[config.mk]
export PLATFORM = asap7
export DESIGN_NAME = iter_divider
export DESIGN_NICKNAME = d
export VERILOG_FILES = /design/src/rtl/iter_divider_pkg.sv /design/src/rtl/iter_divider_div_step.sv /design/src/rtl/iter_divider.sv
export SDC_FILE = /design/constraint.sdc
export NUM_CORES = 1
export LEC_CHECK = 0
export BUFFER_PORTS_ARGS = -buffer_cell BUFx2_ASAP7_75t_R
export CAP_MARGIN = 15
export CORE_ASPECT_RATIO = 1.1
export CORE_UTILIZATION = 61
export CORNER = BC
export CTS_CLUSTER_DIAMETER = 25
export DETAILED_ROUTE_END_ITERATION = 12
export PLACE_DENSITY = 0.9
export SYNTH_ARGS = -nofsm -noshare
export SYNTH_HDL_FRONTEND = slang
export SYNTH_HIERARCHICAL = 1
export SYNTH_MINIMUM_KEEP_SIZE = 0
export SYNTH_SLANG_ARGS = --single-unit
[constraint.sdc]
# times in ps, capacitances in fF
create_clock -name clk -period 410 [get_ports clk]
set_input_delay 41 -clock clk [delete_from_list [all_inputs] [get_ports clk]]
set_output_delay 41 -clock clk [all_outputs]
set_load 0.5 [all_outputs]
[src/rtl/iter_divider_pkg.sv]
// Shared definitions for the iterative divider.
//   - div_state_e : divider FSM state encoding (2 bits)
//   - DIV_WIDTH   : default operand / result width
//   - FUNCT_DIV / FUNCT_DIVU : R-type funct codes, so the controller and the
//     divider agree on which opcode selects the signed path.
package iter_divider_pkg;

  localparam int DIV_WIDTH = 32;

  localparam logic [5:0] FUNCT_DIV  = 6'b011010;
  localparam logic [5:0] FUNCT_DIVU = 6'b011011;

  typedef enum logic [1:0] {
    ST_IDLE = 2'd0,
    ST_CALC = 2'd1,
    ST_FIX  = 2'd2,
    ST_DONE = 2'd3
  } div_state_e;

endpackage

[src/rtl/iter_divider_div_step.sv]
// One restoring-division step, purely combinational.
// Ports:
//   rem_i / quo_i : current partial remainder and quotient/dividend shift reg
//   div_i         : divisor magnitude
//   rem_o / quo_o : values after shifting one dividend bit in and trying
//                   a subtract
module div_step #(
  parameter int WIDTH = 32
) (
  input  logic [WIDTH-1:0] rem_i,
  input  logic [WIDTH-1:0] quo_i,
  input  logic [WIDTH-1:0] div_i,
  output logic [WIDTH-1:0] rem_o,
  output logic [WIDTH-1:0] quo_o
);

  logic [WIDTH:0]   shifted;
  logic [WIDTH+1:0] trial;
  logic             fits;

  always_comb begin
    // {rem,quo} << 1: the dividend MSB moves into the remainder
    shifted = {rem_i, quo_i[WIDTH-1]};
    trial   = {1'b0, shifted} - {2'b00, div_i};
    // Subtract succeeds when the difference is non-negative and fits back
    // into WIDTH bits (the latter always holds while rem < divisor).
    fits    = (trial[WIDTH+1:WIDTH] == 2'b00);
    if (fits) begin
      rem_o = trial[WIDTH-1:0];
      quo_o = {quo_i[WIDTH-2:0], 1'b1};
    end else begin
      rem_o = shifted[WIDTH-1:0];
      quo_o = {quo_i[WIDTH-2:0], 1'b0};
    end
  end

endmodule

[src/rtl/iter_divider.sv]
// Iterative restoring divider for div/divu. Quotient goes to lo, remainder
// to hi. One dividend bit per cycle through a single div_step instance.
// Ports:
//   clk, reset (async, active low)
//   start, is_signed, a (dividend), b (divisor) : request, sampled in IDLE
//   lo, hi        : quotient / remainder registers
//   busy          : stall request (combinationally follows start in IDLE)
//   done          : one-cycle completion pulse
//   div_by_zero   : sticky flag for the last accepted op
module iter_divider
  import iter_divider_pkg::*;
#(
  parameter int WIDTH = DIV_WIDTH,
  parameter int CNT_W = 6
) (
  input  logic             clk,
  input  logic             reset,
  input  logic             start,
  input  logic             is_signed,
  input  logic [WIDTH-1:0] a,
  input  logic [WIDTH-1:0] b,
  output logic [WIDTH-1:0] lo,
  output logic [WIDTH-1:0] hi,
  output logic             busy,
  output logic             done,
  output logic             div_by_zero
);

  div_state_e       state_q, state_d;
  logic [WIDTH-1:0] lo_q, lo_d;
  logic [WIDTH-1:0] hi_q, hi_d;
  logic [WIDTH-1:0] rem_q, rem_d;
  logic [WIDTH-1:0] quo_q, quo_d;
  logic [WIDTH-1:0] dvs_q, dvs_d;
  logic [CNT_W-1:0] cnt_q, cnt_d;
  logic             qneg_q, qneg_d;
  logic             rneg_q, rneg_d;
  logic             done_q, done_d;
  logic             dbz_q, dbz_d;

  logic [WIDTH-1:0] a_mag, b_mag;
  logic [WIDTH-1:0] step_rem, step_quo;

  // Magnitudes are plain unsigned WIDTH-bit values; the most negative
  // number negates to itself, which is still its correct magnitude.
  assign a_mag = (is_signed && a[WIDTH-1]) ? -a : a;
  assign b_mag = (is_signed && b[WIDTH-1]) ? -b : b;

  div_step #(.WIDTH(WIDTH)) u_step (
    .rem_i (rem_q),
    .quo_i (quo_q),
    .div_i (dvs_q),
    .rem_o (step_rem),
    .quo_o (step_quo)
  );

  always_comb begin
    state_d = state_q;
    lo_d    = lo_q;
    hi_d    = hi_q;
    rem_d   = rem_q;
    quo_d   = quo_q;
    dvs_d   = dvs_q;
    cnt_d   = cnt_q;
    qneg_d  = qneg_q;
    rneg_d  = rneg_q;
    dbz_d   = dbz_q;
    done_d  = 1'b0;

    unique case (state_q)
      ST_IDLE: begin
        if (start) begin
          qneg_d = is_signed & (a[WIDTH-1] ^ b[WIDTH-1]);
          rneg_d = is_signed & a[WIDTH-1];
          rem_d  = '0;
          quo_d  = a_mag;
          dvs_d  = b_mag;
          cnt_d  = '0;
          if (b == '0) begin
            // Divide by zero: skip the iterations and publish right away
            state_d = ST_DONE;
            lo_d    = '1;
            hi_d    = a;
            dbz_d   = 1'b1;
            done_d  = 1'b1;
          end else begin
            state_d = ST_CALC;
            dbz_d   = 1'b0;
          end
        end
      end
      ST_CALC: begin
        rem_d = step_rem;
        quo_d = step_quo;
        cnt_d = cnt_q + 1'b1;
        if (cnt_q == CNT_W'(WIDTH - 1)) state_d = ST_FIX;
      end
      ST_FIX: begin
        lo_d    = qneg_q ? -quo_q : quo_q;
        hi_d    = rneg_q ? -rem_q : rem_q;
        state_d = ST_DONE;
        done_d  = 1'b1;
      end
      ST_DONE: begin
        state_d = ST_IDLE;
      end
      default: state_d = ST_IDLE;
    endcase
  end

  always_ff @(posedge clk or negedge reset) begin
    if (!reset) begin
      state_q <= ST_IDLE;
      lo_q    <= '0;
      hi_q    <= '0;
      rem_q   <= '0;
      quo_q   <= '0;
      dvs_q   <= '0;
      cnt_q   <= '0;
      qneg_q  <= 1'b0;
      rneg_q  <= 1'b0;
      done_q  <= 1'b0;
      dbz_q   <= 1'b0;
    end else begin
      state_q <= state_d;
      lo_q    <= lo_d;
      hi_q    <= hi_d;
      rem_q   <= rem_d;
      quo_q   <= quo_d;
      dvs_q   <= dvs_d;
      cnt_q   <= cnt_d;
      qneg_q  <= qneg_d;
      rneg_q  <= rneg_d;
      done_q  <= done_d;
      dbz_q   <= dbz_d;
    end
  end

  // In IDLE the stall must rise in the same cycle as the request
  assign busy        = (state_q != ST_IDLE) | start;
  assign done        = done_q;
  assign lo          = lo_q;
  assign hi          = hi_q;
  assign div_by_zero = dbz_q;

endmodule

## Word-level counts from Yosys, hierarchy flattened

Cells that the tools add are included.

- Flip-flop bits (word level): 172
- Input bits: 68
- Output and inout bits: 67
- Word-level logic and storage cells: 65

- Add/sub/neg operators: 6
- Equal/unequal tests: 7
- Mux-type cells: 25
- Bitwise logic cells: 4
- Reduce and logical (&&, ||, !) cells: 12

Operators with widths:

| cell | number |
|---|---|
| two-way mux 32 bit | 11 |
| case mux 32 bit (2 select lines) | 4 |
| negator 32 bit | 4 |
| subtractor 33 x 32 -> 34 bit | 1 |
| zero test 32 bit | 1 |
| case mux 6 bit (2 select lines) | 1 |
| case mux 2 bit (4 select lines) | 1 |
| adder 6 x 1 -> 6 bit (second input constant) | 1 |
| == test 6 x 5 -> 1 bit (second input constant) | 1 |
| two-way mux 2 bit | 3 |
| two-way mux 6 bit | 1 |
| != test 2 bit (second input constant) | 3 |
| AND reduction 2 bit | 3 |
| nonzero test 2 bit | 3 |
| == test 2 bit (second input constant) | 2 |
| zero test 2 bit | 2 |
| two-way mux 1 bit | 3 |
| AND reduction 3 bit | 1 |
| AND 1 bit | 2 |
| == test 2 x 1 -> 1 bit (second input constant) | 1 |
| logical AND 1 bit | 2 |
| case mux 1 bit (2 select lines) | 1 |
| OR 1 bit | 1 |
| bitwise XOR 1 bit | 1 |

## Logic depth before layout (Yosys ltp)

Gate-level depths: netlist of the first run.

- Depth in word-level cells: 4
- Depth in mapped cells: 16

## Cells and area by module

Netlist of the first run, hierarchy kept.

Modules (own cells, without submodules):

| module | instances | cells each | area an instance (um2) | seq. area each (um2) |
|---|---|---|---|---|
| iter_divider | 1 | 1153 | 159.782 | 65.202 |
| div_step | 1 | 463 | 50.272 | 0.000 |

## Worst setup path before layout of the first run

No wires, ideal clock.

- Path kind: reg-to-reg
- Start: reg rem_q[0]
- End: reg quo_q[0]
- Setup time: 15.1 ps
- Arrival: 332.1 ps
- Data required time: 394.9 ps
- Path slack: 62.8 ps
- Cell stages (with the launch flop): 16
- Path through: DFFASRHQNx1 INVx1 INVx1 FAx1 MAJx2 OA211x2 OR4x1 AND3x2 OR2x2 AO211x2 BUFx3 INVx3 BUFx2 NAND2x1 OA211x2 AOI21x1

- Word-level cells in the longest chain between the ends: 4

Ends and longest elaborated chain:

| item | line | source |
|---|---|---|
| start: declaration | iter_divider.sv:32 | `logic [WIDTH-1:0] rem_q, rem_d;` |
| start signal: assignment | iter_divider.sv:128 | `rem_q <= rem_d;` |
| subtractor 33 x 32 -> 34 bit | iter_divider_div_step.sv:24 | `trial = {1'b0, shifted} - {2'b00, div_i};` |
| zero test 2 bit | iter_divider_div_step.sv:27 | `fits = (trial[WIDTH+1:WIDTH] == 2'b00);` |
| via u_step.fits | iter_divider_div_step.sv:19 | `logic fits;` |
| two-way mux 1 bit | iter_divider_div_step.sv:28 | `if (fits) begin` |
| via step_quo[0] | iter_divider.sv:42 | `logic [WIDTH-1:0] step_rem, step_quo;` |
| case mux 32 bit (2 select lines) | iter_divider.sv:70 | `unique case (state_q)` |
| end signal: assignment | iter_divider.sv:129 | `quo_q <= quo_d;` |
| end: declaration | iter_divider.sv:33 | `logic [WIDTH-1:0] quo_q, quo_d;` |

The timed path passes the listed nets, and every way through them passes these cells.
A chain may end at the register's enable or synchronous reset.

## Worst setup path in the final report of the first run

- Start: reg rem_q[0]
- End: reg rem_q[26]

- Word-level cells in the longest chain between the ends: 4

Ends and longest elaborated chain:

| item | line |
|---|---|
| subtractor 33 x 32 -> 34 bit * | iter_divider_div_step.sv:24 |
| zero test 2 bit | iter_divider_div_step.sv:27 |
| two-way mux 32 bit * | iter_divider_div_step.sv:28 |
| via step_rem[26] | iter_divider.sv:42 |
| case mux 32 bit (2 select lines) * | iter_divider.sv:70 |

Mark *: on every way through the listed nets, which the timed path passes. The rest lies on a longest branch.

==> impl_metrics.tcl, run 1 <==
set metrics [dict create \
    status "finished, violations left" \
    violations "negative hold slack" \
    whs_ps -0.5193 \
    postPlaceCellArea_um2 224.1 \
    synthTopCellsByArea "DFFASRHQNx1, XNOR2x2, AO21x1" \
    r2r_setup_slack_ps 24 \
    synth-seq-cells 172 \
    slowest_delay_ps 58 \
    syn_inst 1616 \
    ys_warn_count 33 \
    critical_path_arrival_ps 435 \
    diodes 0 \
    cts.clk_slew.worst_paths_ps 16 \
    drive_gt1_frac 0.3616 \
    grt_pass1_wl_mm 7.468 \
    max_cap_violations 0 \
    clkLatencyLatePin_ps 67 \
    fin_area_um2 230.8 \
    wirelength_m2_mm 1.447 \
    synth.cell_area_um2 210.1 \
    yosys.area.top_type "DFFASRHQNx1" \
    min_period_over_period 0.9425 \
    fmax_ghz 2.588 \
    cts-buffers-inserted 17 \
    fill_cells 1644 \
    fin_nets 1920 \
    reg2reg_from "rem_q[0]$_DFFE_PN0P_" \
    p_per_area_mw_per_mm2 25040 \
    drt_pre_antenna_iters 5 \
    p_leak_nw 131.5 \
    multi_input_area_um2 125.9 \
    postSynthAreaPerCell_um2 0.1300 \
    cts_tree "built" \
    cp_slowest_cell "AO211x2" \
    cts_buffer_depth 2 \
    dp.cells 1966 \
    seqCellArea_um2 65.20 \
    r2r_end "rem_q[26]$_DFFE_PN0P_" \
    grt_pass1_vias 14280 \
    path_cells "INVx1, INVx1, FAx1, MAJx2, OA211x2, OR4x1, AND3x2, OR2x2, AO211x2, AO31x2, XNOR2x2, AO32x1" \
    final_common_cell "INVx1" \
    dieArea_um2 422.7 \
    synth_top_area_frac 0.3104 \
    num_vias 16160 \
    die_h_um 21.46 \
    grt_overflow_total 0 \
    stdcell_count 2006 \
    numClockSinks 172 \
    num_io_pins 135 \
    finalHoldViolCount 1 \
    endpoint_kind "register" \
    wl_m4_um 667 \
    async_reset_ff_frac 1.000 \
    hpwlAfterDp_mm 3.801 \
    worstPathMaxFanout 31 \
    io_buffer_count 134 \
    die_width_um 19.69 \
    grt_max_degree 59 \
    finalClockSkew_ps 5.951 \
    post_cts_resized 0 \
    post_drt_wl_per_cell_um 2.428 \
    place.gp.congestion 0.6067 \
    setup.worst_path.start_class "register" \
    drt_iter0_drc 461 \
    min_path_type "in -> async" \
    setup_tns_ps 0 \
    coreArea_um2 338.5 \
    h-tree-depth 4 \
    min_period_ps 386.4 \
    worst_slew_pin_slew_ps 187.1 \
    initial_core_util 0.6205 \
    rows 71 \
    crit_type "reg -> reg" \
    finalSetupViolations 0 \
    wl_mm 4.871 \
    cp_common_cell "INVx1" \
    cp.required_ps 459 \
    viasPerCell 8.053 \
    area_delta_synth_final_pct 9.891 \
    power_mw 5.781 \
    grt_usage 0.1381 \
    detail-route-antenna-nets 0 \
    synth-seq-area-share 0.3104 \
    worst_r2r_path_depth 12 \
    synthFlopType "DFFASRHQNx1" \
    rsz0062_at_grt "no" \
    dr_wl_m3_mm 2.590 \
    synth_cell_types 45 \
    cts_setup_buffers 0 \
    slew_headroom 0.4152 \
    peakVddDrop_uv 6856 \
    slew_violations 0 \
    drcViolationCount 0 \
    layout_common_cells "INVx1, DFFASRHQNx1, TIEHIx1" \
    root_buffer "BUFx4" \
]
## what timing repair did
action / 4_1_cts / 5_1_grt
hold endpoints to repair: 23 / 1
hold buffers: 7 / 1
endpoints found under the setup margin: 0 / 0
## synth_stat cells (33+ instances only)
library cell,n
AND4x1,33
OR3x1,80
OR2x2,52
XNOR2x2,143
AND2x2,76
AO21x1,135
DFFASRHQNx1,172
OR4x1,33
OA21x2,87
INVx1,222
NAND2x1,47
AO32x1,56
NOR2x1,35
BUFx2,107
AND3x1,67
XOR2x2,39
## sequential cells by signal (all words and copies together) (netlist names)
signal and flops:
cnt_q 6, div_by_zero 1, done 1, dvs_q 32, hi 32, lo 32, qneg_q 1, quo_q 32
rem_q 32, rneg_q 1, state_q 2
## per-stage QoR
step | worst slack [ps] | utilization
floorplan | 62.79 | -
global placement | 37.03 | 0.6621
detailed placement | 33.10 | 0.6621
CTS | 29.11 | 0.6817
global route | 16.33 | 0.6819
finish | 23.56 | 0.6819
## area by class of cell
class                           count  share of cell area
Sequential cell                   172              0.2825
Tap cell                          142             0.01794
Tie cell                          172             0.03259
Clock inverter                     11            0.008780
Inverter                          224             0.04264
Clock buffer                       21             0.01769
Timing Repair Buffer              160             0.05249
Multi-Input combinational cell   1104              0.5454
## metal layers
metal,vias up,global-route usage,part of all wire
M7,-,0,0
M6,0,0,0
M5,2,0.03370,0.034
M4,140,0.03677,0.14
M3,1315,0.3074,0.53
M2,8803,0.2909,0.30
M1,5895,-,-
## report_power, final
| part | switching (mW) | internal [mW] |
|---|---|---|
| clock | 0.273 | 0.300 |
| sequential | 0.282 | 1.01 |
| combinational | 1.77 | 2.15 |
| total | 2.33 | 3.46 |
## worst max path at each step
| stage | slack [ps] | from | to |
|---|---|---|---|
| final | 24 | rem_q[0]$_DFFE_PN0P_ | rem_q[26]$_DFFE_PN0P_ |
| after floorplan | 63 | rem_q[0]$_DFFE_PN0P_ | quo_q[0]$_DFFE_PN0P_ |
| after CTS | 29 | rem_q[0]$_DFFE_PN0P_ | rem_q[26]$_DFFE_PN0P_ |
| after global routing | 16 | rem_q[0]$_DFFE_PN0P_ | rem_q[26]$_DFFE_PN0P_ |
| after detailed placement | 33 | rem_q[0]$_DFFE_PN0P_ | rem_q[26]$_DFFE_PN0P_ |
| after global placement | 37 | rem_q[0]$_DFFE_PN0P_ | rem_q[26]$_DFFE_PN0P_ |
## logic make-up (layout without fill, tap and decap cells)
family,Yosys count,in the layout,synth area share
xor gates and xnor gates,184,184,0.1406
DFF,172,172,0.3104
and+or+nand+nor,448,448,0.1959
buffers and inverters,339,416,0.09010
AOI/OAI and AO/OA,448,448,0.2474
adders and majority gates,24,24,0.01534
other,1,172,0.0002082
## critical path: cells and delay by family, from the launching register on
kind	cells	cell delay, ps
fa+ha+maj	2	54
xor+xnor	1	21
compound gates	4	133
flops	1	53
buf+inv	2	37
simple gates	3	69
No activity file was read; power rests on OpenSTA's default activity.
==> run 2, diff against run 1 <==
--- a/config.mk
+++ b/config.mk
@@ -5,10 +5,11 @@
 export SDC_FILE = /design/constraint.sdc
 export NUM_CORES = 1
 export LEC_CHECK = 0
+export ABC_AREA = 1
 export BUFFER_PORTS_ARGS = -buffer_cell BUFx2_ASAP7_75t_R
 export CAP_MARGIN = 15
 export CORE_ASPECT_RATIO = 1.1
-export CORE_UTILIZATION = 61
+export CORE_UTILIZATION = 62
 export CORNER = BC
 export CTS_CLUSTER_DIAMETER = 25
 export DETAILED_ROUTE_END_ITERATION = 12
==> impl_metrics.tcl, run 2 <==
set metrics [dict create \
    status "completed" \
    fin_nets 2467 \
    drive_gt1_frac 0.2104 \
    finalSetupViolations 0 \
    rows 78 \
    fill_cells 1976 \
    grt_pass1_vias 17270 \
    peakVddDrop_uv 8980 \
    p_leak_nw 155.5 \
    postPlaceCellArea_um2 268.4 \
    finalHoldViolCount 0 \
    synthTopCellsByArea "DFFASRHQNx1, NAND2x1, NOR2x1" \
    r2r_setup_slack_ps 23 \
    synth.cell_area_um2 255.6 \
    setup_tns_ps 0 \
    whs_ps 3.278 \
    root_buffer "BUFx4" \
    crit_type "reg -> reg" \
    synth-seq-area-share 0.2551 \
    drt_pre_antenna_iters 4 \
    rsz0062_at_grt "no" \
    coreArea_um2 407.1 \
    cts_tree "built" \
    cts.clk_slew.worst_paths_ps 15 \
    hpwlAfterDp_mm 4.481 \
    min_path_type "in -> reg" \
    final_common_cell "NAND2x1" \
    worstPathMaxFanout 62 \
    detail-route-antenna-nets 0 \
    synth_most_common_cell "NAND2x1" \
    critical_path_arrival_ps 437 \
    layout_common_cells "NAND2x1, INVx1, NOR2x1" \
    place.gp.congestion 0.6181 \
    slew_violations 0 \
    async_reset_ff_frac 1.000 \
    ys_warn_count 33 \
    synth-seq-cells 172 \
    cts_setup_buffers 0 \
    drcViolationCount 0 \
    dieArea_um2 497.5 \
    slew_headroom 0.1060 \
    syn_inst 2163 \
    synth_top_area_frac 0.2551 \
    dp_slack_ps 45.73 \
    h-tree-depth 4 \
    grt_usage 0.1327 \
    setup.worst_path.start_class "register" \
    max_cap_violations 0 \
    die_width_um 21.36 \
    numClockSinks 172 \
    yosys.area.top_type "DFFASRHQNx1" \
    die_h_um 23.29 \
    p_per_area_mw_per_mm2 25470 \
    setup_slack_ps 23.50 \
    post_drt_wl_per_cell_um 2.102 \
    seqCellArea_um2 65.20 \
    diodes 0 \
    synth_cell_types 44 \
    grt_pass1_wl_mm 8.495 \
    num_vias 18410 \
    grt_overflow_total 0 \
    fmax_ghz 2.587 \
    finalClockSkew_ps 6.531 \
    num_io_pins 135 \
    min_period_ps 386.5 \
    area_delta_synth_final_pct 7.610 \
    cp.required_ps 460 \
    fin_area_um2 275.0 \
    drt_iter0_drc 281 \
    cts-buffers-inserted 17 \
    endpoint_kind "register" \
    synthFlopType "DFFASRHQNx1" \
    clkLatencyLatePin_ps 68 \
    io_buffer_count 134 \
    initial_core_util 0.6278 \
    yosys-top-cells-count "NAND2x1, INVx1, NOR2x1, OAI21x1, AOI21x1" \
    cts_buffer_depth 2 \
    post_cts_resized 0 \
    final_util 0.6755 \
    grt_max_degree 69 \
    multi_input_area_um2 165.3 \
    postSynthAreaPerCell_um2 0.1182 \
    viasPerCell 7.173 \
    min_period_over_period 0.9427 \
    worst_slew_pin_slew_ps 286.1 \
    wl_mm 5.395 \
]
==> run 2: cell type report <==
class,count,share of cell area
Tap cell,156,0.01654
Multi-Input combinational cell,1539,0.6008
Sequential cell,172,0.2371
Inverter,320,0.05153
Tie cell,172,0.02735
Timing Repair Buffer,176,0.04877
Clock inverter,8,0.002598
Clock buffer,23,0.01532
==> run 2: worst max-delay path, stage by stage (launching register included) <==
cell and delay, ps:
DFFASRHQNx1 49, INVx3 26, NOR2x2 16, BUFx6f 35, AOI21x1 19, BUFx6f 25, INVx3 58, NAND2x1 16
NAND2x2 9
==> run 2: metrics by stage <==
| stage | std cells | power, mW |
|---|---|---|
| finish | 2566 | 7.005 |
| global route | 2566 | 7.236 |
| CTS | 2565 | 6.972 |
| detailed placement | 2512 | 6.422 |
| global placement | 2512 | 6.327 |
| floorplan | 2334 | 6.014 |
==> run 2: power breakdown <==
group	switching [mW]	internal, mW	leakage (nW)
sequential	0.286	1.04	20.2
combinational	2.97	2.17	131
clock	0.251	0.293	4.44
total	3.51	3.50	156
==> run 2: cells by family after synthesis <==
logic type	after synthesis	synth area share
AND/OR/NAND/NOR	803	0.2947
AO/OA/AOI/OAI	598	0.2647
buffers and inverters	451	0.09846
flip-flops	172	0.2551
XOR/XNOR	137	0.08608
adder cells (fa/ha/maj)	1	0.0007986
other	1	0.0001711
==> run 2: per-layer routing <==
| metal | vias to the layer above | track usage | routed length [um] |
|---|---|---|---|
| M6 | 0 | 0 | 0 |
| M4 | 152 | 0.02347 | 483 |
| M3 | 1079 | 0.3199 | 3092 |
| M2 | 10040 | 0.2586 | 1644 |
| M5 | 0 | 0.03525 | 175 |
| M7 | - | 0 | 0 |
| M1 | 7138 | - | - |
==> run 2: final timing paths <==
path	startpoint	to	cells after the start
max in group asynchronous	reset	dvs_q[1]$_DFFE_PN0P_	3
worst max-delay path	state_q[0]$_DFFE_PN0P_	hi[11]$_DFFE_PN0P_	8
min in group asynchronous	reset	lo[27]$_DFFE_PN0P_	2
worst min-delay path	a[24]	hi[24]$_DFFE_PN0P_	4
worst max register to register	state_q[0]$_DFFE_PN0P_	hi[11]$_DFFE_PN0P_	8
worst min register to register	dvs_q[17]$_DFFE_PN0P_	dvs_q[17]$_DFFE_PN0P_	1
==> run 2: repair_timing <==
action	CTS	global route
endpoints found under the hold margin	27	1
endpoints found under the setup margin	0	0
hold buffers	22	1
==> run 3, diff against run 2 <==
--- a/config.mk
+++ b/config.mk
@@ -6,7 +6,7 @@
 export NUM_CORES = 1
 export LEC_CHECK = 0
 export ABC_AREA = 1
-export BUFFER_PORTS_ARGS = -buffer_cell BUFx2_ASAP7_75t_R
+export BUFFER_PORTS_ARGS = -buffer_cell BUFx4_ASAP7_75t_R
 export CAP_MARGIN = 15
 export CORE_ASPECT_RATIO = 1.1
 export CORE_UTILIZATION = 62
==> impl_metrics.tcl, run 3 (synthesis gave the netlist of run 2 again) <==
set metrics [dict create \
    status "finished, violations left" \
    violations "negative hold slack" \
    hpwlAfterDp_mm 4.514 \
    grt_pass1_wl_mm 8.557 \
    p_per_area_mw_per_mm2 25320 \
    cts_buffer_depth 2 \
    grt_overflow_total 0 \
    finalSetupViolations 0 \
    critical_path_arrival_ps 429 \
    cts_setup_buffers 0 \
    crit_type "reg -> reg" \
    peakVddDrop_uv 9359 \
    io_buffer_count 134 \
    grt_use_m3 0.3201 \
    grt_pass1_vias 17640 \
    endpoint_kind "register" \
    final_util 0.6877 \
    wl_m4_um 461 \
    setup.worst_path.start_class "register" \
    cts-buffers-inserted 17 \
    num_io_pins 135 \
    grt_usage 0.1336 \
    die_width_um 21.36 \
    die_h_um 23.29 \
    diodes 0 \
    p_int_mw 3.600 \
    final_common_cell "NAND2x1" \
    slew_headroom 0.2853 \
    coreArea_um2 407.1 \
    p_comb_frac 0.728 \
    fin_nets 2469 \
    grt_max_degree 79 \
    rows 78 \
    p_clk_frac 0.085 \
    dieArea_um2 497.5 \
    cp.required_ps 469 \
    p_leak_nw 163.8 \
    p_switching_mw 3.489 \
    wirelength_m2_mm 1.626 \
    p_seq_frac 0.188 \
    dr_wl_m3_mm 3.077 \
    initial_core_util 0.6278 \
    rsz0062_at_grt "no" \
    cts.clk_slew.worst_paths_ps 14 \
    num_vias 18390 \
    max_cap_violations 0 \
    cts_tree "built" \
    sw_frac_of_total 0.4922 \
    place.gp.congestion 0.6192 \
    drt_pre_antenna_iters 5 \
    viasPerCell 7.159 \
    m2_usage 0.2622 \
    drcViolationCount 0 \
    m4_usage 0.02159 \
    clkLatencyLatePin_ps 67 \
    detail-route-antenna-nets 0 \
    wl_mm 5.363 \
    numClockSinks 172 \
    fmax_ghz 2.704 \
    min_path_type "in -> async" \
    layout_common_cells "NAND2x1, INVx1, NOR2x1" \
    finalClockSkew_ps 5.235 \
    fill_cells 2000 \
    worstPathMaxFanout 15 \
    h-tree-depth 4 \
    finalHoldViolCount 2 \
    whs_ps -2.177 \
    root_buffer "BUFx4" \
    slew_violations 0 \
    setup_tns_ps 0 \
    drt_iter0_drc 277 \
    min_period_ps 369.8 \
    area_delta_synth_final_pct 9.538 \
    drive_gt1_frac 0.2110 \
    post_drt_wl_per_cell_um 2.088 \
    worst_slew_pin_slew_ps 228.7 \
    min_period_over_period 0.9019 \
    busiest_layer "M3" \
]
run 3: path summary, 6_finish.rpt:
kind                                  startpoint                     to  slack (ps)  cells after the start
max                         rem_q[0]$_DFFE_PN0P_  rem_q[30]$_DFFE_PN0P_          40                     13
min                                        reset     lo[27]$_DFFE_PN0P_          -2                      2
max reg2reg                 rem_q[0]$_DFFE_PN0P_  rem_q[30]$_DFFE_PN0P_          40                     13
min reg2reg                dvs_q[11]$_DFFE_PN0P_  dvs_q[11]$_DFFE_PN0P_          38                      1
max in group asynchronous                  reset   dvs_q[0]$_DFFE_PN0P_         289                      3
min in group clk                           b[18]  dvs_q[18]$_DFFE_PN0P_           5                      3
run 3: routing by layer:
layer	vias up	share of wire
M4	140	0.086
M7	-	0
M6	0	0
M5	0	0.037
M1	7140	-
M3	1055	0.57
M2	10050	0.30
run 3: critical path, stage by stage, from the launching register on:
cell and delay (ps):
DFFASRHQNx1 53, INVx1 27, INVx1 26, FAx1 35, INVx1 23, NOR2x1 13
OAI21x1 9, OAI21x1 18, AOI21x1 18, OAI21x1 22, NOR2x1 54, OAI21x1 23
OAI21x1 11, AO32x1 24
run 3: repair_timing:
action,CTS,global route
resized for setup,0,0
hold endpoints to repair,28,3
hold buffers,19,3
run 3: final cells by class:
type,instances,area (um2),area share
clock buffer,23,4.768,0.01703
sequential,172,65.20,0.2329
timing repair buffer,178,17.50,0.06249
tap,156,4.549,0.01625
inverter,320,14.17,0.05062
multi-input combinational,1539,165.3,0.5903
clock inverter,8,1.006,0.003593
tie,172,7.523,0.02687
run 3: stage by stage:
stage | power (mW) | hold slack, ps | setup WS (ps) | area (um2) | instances
final | 7.090 | -2.177 | 40.21 | 280.0 | 2568
after global routing | 7.340 | 0.7728 | 23.02 | 280.0 | 2568
after CTS | 7.069 | 0.2344 | 41.91 | 279.7 | 2565
after detailed placement | 6.467 | 38.18 | 47.08 | 272.6 | 2515
after global placement | 6.378 | 38.05 | 56.27 | 272.4 | 2514
after floorplan | 6.014 | 24.10 | 74.13 | 263.1 | 2334
run 3: power by group through the flow:
stage          sequential (mW)  clock (mW)  combinational, mW
6_report                  1.33       0.600               5.16
5_1_grt                   1.35       0.624               5.36
4_1_cts                   1.33       0.604               5.13
3_5_place_dp              1.35           0               5.12
3_3_place_gp              1.34           0               5.04
2_1_floorplan             1.28           0               4.73
